`config.mk`:
```
export PLATFORM = ihp-sg13g2
export DESIGN_NAME = muldiv_seq
export DESIGN_NICKNAME = d
export VERILOG_FILES = /design/src/rtl/muldiv_pkg.sv /design/src/rtl/muldiv_step.sv /design/src/rtl/muldiv_seq.sv
export SDC_FILE = /design/constraint.sdc
export NUM_CORES = 1
export LEC_CHECK = 0
export BUFFER_PORTS_ARGS = -buffer_cell sg13g2_buf_2
export CORE_MARGIN = 22
export CORE_UTILIZATION = 62
export DETAILED_ROUTE_END_ITERATION = 16
export PLACE_DENSITY_LB_ADDON = 0.05
export SYNTH_ARGS = -nofsm -noshare
export SYNTH_HDL_FRONTEND = slang
export SYNTH_HIERARCHICAL = 1
export SYNTH_SLANG_ARGS = --single-unit
```
`constraint.sdc`:
```
create_clock -name clk -period 3.5 [get_ports clk]
set_clock_uncertainty 0.15 [all_clocks]
set_input_delay 0.175 -clock clk [delete_from_list [all_inputs] [get_ports clk]]
set_output_delay 0.175 -clock clk [all_outputs]
set_load 0.005 [all_outputs]
```
`src/rtl/muldiv_pkg.sv`:
```
// muldiv_pkg: shared definitions for the sequential multiply/divide unit.
//   DEFAULT_WIDTH : default operand/result width
//   OP_*          : operation encoding on the op port (2'b11 behaves as MUL)
//   state_t       : FSM state type used by muldiv_seq
//   op_is_div     : true for DIVU/REMU encodings
package muldiv_pkg;

    localparam int unsigned DEFAULT_WIDTH = 32;

    localparam logic [1:0] OP_MUL  = 2'b00;
    localparam logic [1:0] OP_DIVU = 2'b01;
    localparam logic [1:0] OP_REMU = 2'b10;

    typedef enum logic [1:0] {
        IDLE = 2'd0,
        RUN  = 2'd1,
        DONE = 2'd2
    } state_t;

    function automatic logic op_is_div(input logic [1:0] op_i);
        return (op_i == OP_DIVU) || (op_i == OP_REMU);
    endfunction

endpackage

```
`src/rtl/muldiv_step.sv`:
```
// muldiv_step: one combinational iteration of the shared multiply/divide datapath.
//   is_div   : 1 = restoring-division step, 0 = shift-add multiply step
//   operand2 : multiplicand (MUL) or divisor (DIVU/REMU)
//   acc      : upper half of the product / partial remainder
//   mq       : multiplier bits / dividend bits being shifted into the quotient
//   acc_c    : next acc value
//   mq_c     : next mq value
module muldiv_step
    import muldiv_pkg::*;
#(
    parameter int unsigned WIDTH = DEFAULT_WIDTH
) (
    input  logic             is_div,
    input  logic [WIDTH-1:0] operand2,
    input  logic [WIDTH-1:0] acc,
    input  logic [WIDTH-1:0] mq,
    output logic [WIDTH-1:0] acc_c,
    output logic [WIDTH-1:0] mq_c
);

    logic [WIDTH:0] sum;
    logic [WIDTH:0] shifted;
    logic [WIDTH:0] diff;

    always_comb begin
        sum     = {1'b0, acc} + (mq[0] ? {1'b0, operand2} : '0);
        shifted = {acc, mq[WIDTH-1]};
        // acc < divisor holds, so the top bit of diff is a clean borrow flag.
        // A zero divisor never borrows: quotient becomes all ones and the
        // remainder collects operand1, matching the RISC-V zero-divide results.
        diff    = shifted - {1'b0, operand2};
        if (is_div) begin
            if (!diff[WIDTH]) begin
                acc_c = diff[WIDTH-1:0];
                mq_c  = {mq[WIDTH-2:0], 1'b1};
            end else begin
                acc_c = shifted[WIDTH-1:0];
                mq_c  = {mq[WIDTH-2:0], 1'b0};
            end
        end else begin
            // {acc, mq} shifts right; the low product collects in mq.
            acc_c = sum[WIDTH:1];
            mq_c  = {sum[0], mq[WIDTH-1:1]};
        end
    end

endmodule

```
`src/rtl/muldiv_seq.sv`:
```
// muldiv_seq: iterative unsigned MUL / DIVU / REMU, one bit per clock.
//   clk, rst            : clock, asynchronous active-high reset
//   start, op           : request and operation (00 MUL, 01 DIVU, 10 REMU, 11 MUL)
//   operand1, operand2  : unsigned operands, captured on the accepting edge
//   busy                : high while iterating
//   done                : one-cycle pulse when result is valid
//   result              : result of the last completed operation
//   div_by_zero         : last completed DIVU/REMU had operand2 == 0
// Build option: define MULDIV_EARLY_OUT_EN to complete divide-by-zero and
// multiply-by-zero directly on the accepting edge.
module muldiv_seq
    import muldiv_pkg::*;
#(
    parameter int unsigned WIDTH = DEFAULT_WIDTH
) (
    input  logic             clk,
    input  logic             rst,
    input  logic             start,
    input  logic [1:0]       op,
    input  logic [WIDTH-1:0] operand1,
    input  logic [WIDTH-1:0] operand2,
    output logic             busy,
    output logic             done,
    output logic [WIDTH-1:0] result,
    output logic             div_by_zero
);

    localparam int unsigned CNT_W = $clog2(WIDTH + 1);

    state_t             state_q, state_d;
    logic [CNT_W-1:0]   cnt_q, cnt_d;
    logic [1:0]         op_q, op_d;
    logic [WIDTH-1:0]   opb_q, opb_d;
    logic [WIDTH-1:0]   acc_q, acc_d;
    logic [WIDTH-1:0]   mq_q, mq_d;
    logic               busy_q, busy_d;
    logic               done_q, done_d;
    logic [WIDTH-1:0]   result_q, result_d;
    logic               dbz_q, dbz_d;

    logic [WIDTH-1:0]   acc_c;
    logic [WIDTH-1:0]   mq_c;

`ifdef MULDIV_EARLY_OUT_EN
    logic               early_c;
    logic [WIDTH-1:0]   early_result_c;

    // Zero-operand cases whose result is known without iterating.
    always_comb begin
        early_c        = op_is_div(op) ? (operand2 == '0)
                                       : ((operand1 == '0) || (operand2 == '0));
        early_result_c = (op == OP_DIVU) ? '1 :
                         (op == OP_REMU) ? operand1 : '0;
    end
`endif

    muldiv_step #(
        .WIDTH    (WIDTH)
    ) u_step (
        .is_div   (op_is_div(op_q)),
        .operand2 (opb_q),
        .acc      (acc_q),
        .mq       (mq_q),
        .acc_c    (acc_c),
        .mq_c     (mq_c)
    );

    // Next-state, datapath and output logic.
    always_comb begin
        state_d  = state_q;
        cnt_d    = cnt_q;
        op_d     = op_q;
        opb_d    = opb_q;
        acc_d    = acc_q;
        mq_d     = mq_q;
        busy_d   = 1'b0;
        done_d   = 1'b0;
        result_d = result_q;
        dbz_d    = dbz_q;

        case (state_q)
            IDLE, DONE: begin
                if (start) begin
                    op_d    = op;
                    opb_d   = operand2;
                    acc_d   = '0;
                    mq_d    = operand1;
                    cnt_d   = CNT_W'(WIDTH);
                    state_d = RUN;
                    busy_d  = 1'b1;
`ifdef MULDIV_EARLY_OUT_EN
                    if (early_c) begin
                        cnt_d    = '0;
                        state_d  = DONE;
                        busy_d   = 1'b0;
                        done_d   = 1'b1;
                        result_d = early_result_c;
                        dbz_d    = op_is_div(op);
                    end
`endif
                end else if (state_q == DONE) begin
                    state_d = IDLE;
                end
            end
            RUN: begin
                acc_d = acc_c;
                mq_d  = mq_c;
                cnt_d = cnt_q - CNT_W'(1);
                // Last iteration: publish the stepped values directly.
                if (cnt_q == CNT_W'(1)) begin
                    state_d  = DONE;
                    done_d   = 1'b1;
                    result_d = (op_q == OP_REMU) ? acc_c : mq_c;
                    dbz_d    = op_is_div(op_q) && (opb_q == '0);
                end else begin
                    busy_d   = 1'b1;
                end
            end
            default: begin
                state_d = IDLE;
            end
        endcase
    end

    // State and datapath registers.
    always_ff @(posedge clk or posedge rst) begin
        if (rst) begin
            state_q  <= IDLE;
            cnt_q    <= '0;
            op_q     <= OP_MUL;
            opb_q    <= '0;
            acc_q    <= '0;
            mq_q     <= '0;
            busy_q   <= 1'b0;
            done_q   <= 1'b0;
            result_q <= '0;
            dbz_q    <= 1'b0;
        end else begin
            state_q  <= state_d;
            cnt_q    <= cnt_d;
            op_q     <= op_d;
            opb_q    <= opb_d;
            acc_q    <= acc_d;
            mq_q     <= mq_d;
            busy_q   <= busy_d;
            done_q   <= done_d;
            result_q <= result_d;
            dbz_q    <= dbz_d;
        end
    end

    assign busy        = busy_q;
    assign done        = done_q;
    assign result      = result_q;
    assign div_by_zero = dbz_q;

endmodule

```
==> results of run 1 <==
sequential cells by signal, indices dropped and copies added (netlist names), 2 cells and up:
signal	cells
mq_q	32
cnt_q	6
state_q	2
op_q	2
opb_q	32
acc_q	32
result	32
cell usage in the layout, fill, tap and decap left out, types with 9 or more instances in the layout:
cell type      count
buf_2            110
and3_1            10
xnor2_1           89
nand2_2           10
or3_1             10
nand3b_1          13
inv_1             87
nor4_2             9
buf_1            156
buf_16            16
nor2_1            90
xor2_1            22
a21oi_1           99
nor2b_1           31
o21ai_1           96
nor3_1            23
nand2_1          183
buf_8             33
nand4_1           12
nand3_1           40
a221oi_1          21
a22oi_1           94
and2_1            19
mux2_1           133
dlygate4sd3_1     67
dfrbpq_1         141
nand2b_1          46
nor4_1            16
a21o_1            21
area by class of cell:
class	instances	area, um2	share of cell area (%)
Multi-Input combinational cell	1128	12400	50.5
Clock buffer	49	1500	6.12
Clock inverter	13	70.8	0.288
Inverter	81	454	1.85
Timing Repair Buffer	333	3220	13.1
Sequential cell	141	6910	28.1
routing by layer:
| layer | vias up | wire (um) | GRT usage [%] | share of wire (%) |
|---|---|---|---|---|
| Metal4 | 4 | 4290 | 0.923 | 8.1 |
| Metal3 | 627 | 21700 | 18.8 | 41 |
| Metal2 | 5768 | 27000 | 33.8 | 51 |
| Metal5 | - | 12 | 0 | 0.023 |
| Metal1 | 5762 | - | - | - |
stage by stage:
stage / worst slack [ns] / hold slack (ns) / utilization (%) / area (um2) / std cells
floorplan: 0.561 / 0.112 / - / 21600 / 1484
global placement: 0.262 / 0.130 / 63.4 / 21900 / 1616
detailed placement: 0.205 / 0.132 / 63.4 / 21900 / 1616
CTS: 0.167 / 0.139 / 71.2 / 24600 / 1745
global route: 0.0122 / 0.132 / 71.2 / 24600 / 1745
finish: 0.269 / 0.137 / 71.2 / 24600 / 1745
critical path: stages, from the launching register on:
cell and delay [ns]:
dfrbpq_1 0.25, buf_1 0.18, a21oi_1 0.15, or4_1 0.23
a21oi_1 0.11, a221oi_1 0.11, buf_1 0.16, a22oi_1 0.20
a21oi_1 0.10, nor4_2 0.18, mux2_2 0.23, nor3_2 0.12
buf_2 0.15, buf_1 0.18, nand2_1 0.09, xnor2_1 0.10
a21oi_1 0.18, mux2_1 0.15, mux2_1 0.08
worst paths after layout:
check                               to  slack (ns)  depth (start not counted)
max                         result[14]        0.27                         18
min                        div_by_zero        0.14                          2
max reg2reg                 result[14]        0.27                         18
min reg2reg                div_by_zero        0.14                          2
max in group asynchronous     opb_q[3]        2.31                          5
min in group asynchronous     mq_q[16]        0.18                          3
logic make-up (layout without fill, tap and decap cells):
family,after synthesis,after routing
buf+inv,215,476
simple gates,546,546
flops,141,141
mux,137,137
compound gates,334,334
xor+xnor,111,111
timing repair:
item | in CTS | in global routing
resized for setup | 0 | 1
hold endpoints to repair | 70 | 0
endpoints found under the setup margin | 0 | 17
hold buffers | 67 | 0
==> results.py, run 1 <==
metrics = {
    "yosys": {
        "synth_top_area_cell": "dfrbpq_1",
        "synthTopCellsByArea": "dfrbpq_1 (32%), mux2_1 (11%), nand2_1 (6.2%)",
        "yosysWarnings": 4,
        "synth_cell_type_count": 41,
        "yosys.area.top_type_share_pct": 32.0,
        "ys.flop_type": "dfrbpq_1",
        "synth-simple-area-share_pct": 22.6,
        "synth_compound_area_share_pct": 15.8,
        "synthesis.instances": 1484,
        "syn_nets": 1553,
        "synth_seq_cells": 141,
        "synth_xor_area_share_pct": 7.47,
        "synth.most_common_cell": "nand2_1",
        "synthTopCellsByCount": "nand2_1 (183), dfrbpq_1 (141), mux2_1 (133)",
        "ys_seq_area_share_pct": 32.0,
        "syn_avg_cell_area_um2": 14.5,
        "synth_comb_area_leader": "simple AND/OR/NAND/NOR gates",
        "synth_area_um2": 21600,
        "synthMuxAreaShare_pct": 11.6,
    },
    "cts": {
        "cts_max_level": 5,
        "path_clk_slew_ns": 0.03,
        "clock-sinks": 141,
        "cts_tree": "built",
        "clock_latency_ns": 0.38,
        "clock_path_buffers": 3,
        "cts_root_buffer": "buf_8",
        "cts_buffers": 49,
        "cts_setup_buffers": 0,
    },
    "sta": {
        "setup_tns_ns": 0,
        "rsz0062_at_grt": "false",
        "post-route-period-util_pct": 92.3,
        "relSlewSlack_pct": 84.4,
        "slew_violations": 0,
        "hold_viol": 0,
        "worst_pin_slew_ns": 0.392,
        "max_freq_mhz": 309,
        "drv_fanout": 1,
        "setup_violations": 0,
        "period_needed_ns": 3.23,
    },
    "drt": {
        "viasPerCell": 6.97,
        "routed-via-count": 12200,
        "wirelength_um": 52900,
        "wire_per_inst_um": 30.3,
        "drc_errors": 0,
        "final_antenna_net_count": 0,
        "first_iter_violations": 894,
        "drt_first_pass_iters": 5,
    },
    "placed_design": {
        "gp_congestion": 0.511,
        "dp_hpwl_um": 39900,
        "place.port_buffers": 103,
    },
    "global_routing": {
        "grt_pass1_wl_um": 81400,
        "antenna_found_initial": 0,
        "grtUsageTotal_pct": 12.9,
        "grt_pass1_vias": 11700,
        "grt_max_degree": 17,
        "grt_overflow": 0,
    },
    "critical_path": {
        "rr_startpoint": "opb_q[9]",
        "startpoint_type": "flop",
        "critical_path_class": "reg2reg",
        "cp_data_arrival_time_ns": 3.32,
        "cp-end-kind": "flop",
        "worstPathRequired_ns": 3.59,
        "crit_start": "opb_q[9]",
        "worstPathMaxFanout": 8,
    },
    "outcome": {
        "status": "finished, violations left",
        "violations": "max-fanout violations",
    },
    "worst_hold_path": {
        "hp-class": "reg2reg",
        "hp-start": "div_by_zero",
    },
    "layout": {
        "syn2layout_area_growth_pct": 13.8,
        "final_layout_size_suffix_gt1_share_pct": 11.9,
        "nNetsFinal": 1803,
        "antennaDiodeCount": 0,
        "fillers": 1634,
    },
    "flow_run": {
        "cap_violations": 0,
    },
    "die": {
        "start_util_pct": 62.6,
        "core_um2": 34500,
        "fp.dieH_um": 231,
        "dieArea_um2": 53200,
        "io-pin-count": 104,
        "num_tap_cells": 0,
        "row_count": 49,
        "die_w_um": 231,
    },
}
Power of run 1 is not shown: default switching activity piles up to over one toggle a cycle in this logic, so the estimate is an artifact.
==> run 2, diff against run 1 <==
--- a/config.mk
+++ b/config.mk
@@ -12,5 +12,4 @@
 export PLACE_DENSITY_LB_ADDON = 0.05
 export SYNTH_ARGS = -nofsm -noshare
 export SYNTH_HDL_FRONTEND = slang
-export SYNTH_HIERARCHICAL = 1
 export SYNTH_SLANG_ARGS = --single-unit
==> results.py, run 2 <==
metrics = {
    "global_routing": {
        "grt_pass1_wl_um": 80900,
        "antenna_found_initial": 0,
        "grt_overflow": 0,
        "grt_pass1_vias": 12100,
        "grt_max_degree": 17,
        "grtUsageTotal_pct": 13.3,
    },
    "layout": {
        "layout_common_cells": "o21ai_1 (189), buf_1 (183), nand2_1 (169)",
        "final_common_cell": "o21ai_1",
        "seq_area_um2": 6910,
        "final_util_pct": 73.4,
        "antennaDiodeCount": 0,
        "final_cells": 1807,
        "multi_input_area_um2": 12100,
        "final_layout_size_suffix_gt1_share_pct": 9.57,
        "syn2layout_area_growth_pct": 17.0,
        "nNetsFinal": 1865,
        "fillers": 1526,
    },
    "critical_path": {
        "cp-end-kind": "flop",
        "cp_data_arrival_time_ns": 3.41,
        "critical_path_class": "reg2reg",
        "startpoint_type": "flop",
        "worstPathRequired_ns": 3.60,
        "worstPathMaxFanout": 8,
        "crit_start": "acc_q[9]",
        "rr_startpoint": "acc_q[9]",
    },
    "drt": {
        "drt_first_pass_iters": 4,
        "first_iter_violations": 856,
        "drc_errors": 0,
        "wl_metal3_um": 24900,
        "wl_metal4_um": 2430,
        "viasPerCell": 6.76,
        "routed-via-count": 12200,
        "wl_metal2_um": 24600,
        "final_antenna_net_count": 0,
        "wire_per_inst_um": 28.7,
        "wirelength_um": 51900,
    },
    "placed_design": {
        "place.port_buffers": 103,
        "dp_hpwl_um": 39900,
        "dp_cells": 1673,
        "gp_congestion": 0.544,
    },
    "die": {
        "die_w_um": 227,
        "dieArea_um2": 51700,
        "row_count": 48,
        "start_util_pct": 62.8,
        "num_tap_cells": 0,
        "io-pin-count": 104,
        "core_um2": 33200,
        "fp.dieH_um": 227,
    },
    "yosys": {
        "synth_area_um2": 20800,
        "synth_seq_cells": 141,
        "synth_top_area_cell": "dfrbpq_1",
        "synthesis.instances": 1541,
        "syn_nets": 1610,
        "ys.flop_type": "dfrbpq_1",
        "yosys.area.top_type_share_pct": 33.2,
        "synth.most_common_cell": "o21ai_1",
        "ys_seq_area_share_pct": 33.2,
        "synth_cell_type_count": 36,
        "synthTopCellsByArea": "dfrbpq_1 (33%), o21ai_1 (8.2%), xnor2_1 (7.0%)",
        "synthTopCellsByCount": "o21ai_1 (189), nand2_1 (169), dfrbpq_1 (141)",
        "yosysWarnings": 1,
        "syn_avg_cell_area_um2": 13.5,
    },
    "cts": {
        "path_clk_slew_ns": 0.03,
        "cts_root_buffer": "buf_8",
        "clock_latency_ns": 0.37,
        "clock-sinks": 141,
        "cts_resized": 0,
        "clock_path_buffers": 3,
        "cts_buffers": 49,
        "cts_max_level": 5,
        "cts_tree": "built",
    },
    "sta": {
        "relSlewSlack_pct": 80.6,
        "post-route-period-util_pct": 94.4,
        "worst_pin_slew_ns": 0.486,
        "slew_violations": 0,
        "drv_fanout": 1,
        "setup_violations": 0,
        "max_freq_mhz": 303,
        "period_needed_ns": 3.30,
        "rsz0062_at_grt": "true",
        "hold_viol": 0,
    },
    "flow_run": {
        "cap_violations": 0,
    },
    "outcome": {
        "status": "finished, violations left",
        "violations": "max-fanout violations",
    },
    "worst_hold_path": {
        "hp-class": "in2async",
    },
}
-- run 2: cell types whose count changed in the layout (fill, tap and decap cells not counted), sizes merged, moves of 18 or more --
| cell | before | now |
|---|---|---|
| a21oi | 102 | 126 |
| nor3 | 26 | 44 |
| a221oi | 21 | 45 |
| inv | 94 | 74 |
| buf | 315 | 342 |
| o21ai | 96 | 189 |
| and2 | 19 | 37 |
| nand2 | 193 | 169 |
| mux2 | 137 | 41 |
| a21o | 21 | 44 |
-- run 2: layout make-up --
type	count	share of cell area [%]
Multi-Input combinational cell	1183	49.7
Inverter	61	1.38
Timing Repair Buffer	360	14.1
Clock buffer	49	6.18
Sequential cell	141	28.4
Clock inverter	13	0.291
-- run 2: cell families (layout without fill, tap and decap cells) --
logic type	Yosys count	in the layout	synth area share (%)
AND/OR/NAND/NOR	531	531	22.0
AO/OA/AOI/OAI	490	490	24.1
buffers and inverters	217	483	8.67
flip-flops	141	141	33.2
XOR/XNOR	121	121	8.43
multiplexers	41	41	3.57
-- run 2: final timing paths --
kind / depth (start not counted) / slack (ns) / end
max: 17 / 0.20 / acc_q[1]
min: 2 / 0.03 / mq_q[28]
max reg2reg: 17 / 0.20 / acc_q[1]
min reg2reg: 1 / 0.14 / cnt_q[5]
max in group asynchronous: 5 / 2.36 / opb_q[4]
min in group clk: 1 / 0.14 / cnt_q[5]
-- run 2: what timing repair did --
| item | 4_1_cts | 5_1_grt |
|---|---|---|
| endpoints found under the hold margin | 70 | 0 |
| endpoints found under the setup margin | 0 | 22 |
| setup buffers | 0 | 5 |
| hold buffers | 67 | 0 |
-- run 2: layer usage --
metal	share of wire (%)	GRT usage (%)
Metal2	47	31.2
Metal3	48	22.6
Metal4	4.7	0.154
Metal5	0.098	0.0337
-- run 2: per-stage QoR --
stage	hold slack, ns	setup TNS [ns]	area [um2]	setup WS (ns)
after floorplan	0.113	0	20800	0.561
after global placement	0.129	0	21600	0.313
after detailed placement	0.131	0	21600	0.201
after CTS	0.0239	0	24300	0.170
after global routing	0.0325	-0.00911	24400	-0.00911
final	0.0280	0	24400	0.196
-- run 2: worst max-delay path, stage by stage, from the launching register on --
cell and delay, ns:
dfrbpq_1 0.25, buf_1 0.17, nand2b_1 0.11, nand3_1 0.17, nor4_2 0.23, nand3_1 0.13, o21ai_1 0.16, or4_1 0.22
a221oi_1 0.13, nor4_2 0.23, nor4_1 0.12, nor4_2 0.24, buf_4 0.19, buf_2 0.16, a21oi_1 0.10, xnor2_1 0.17
a21oi_1 0.12, a21o_1 0.13
Power of run 2 is left out for the same reason.
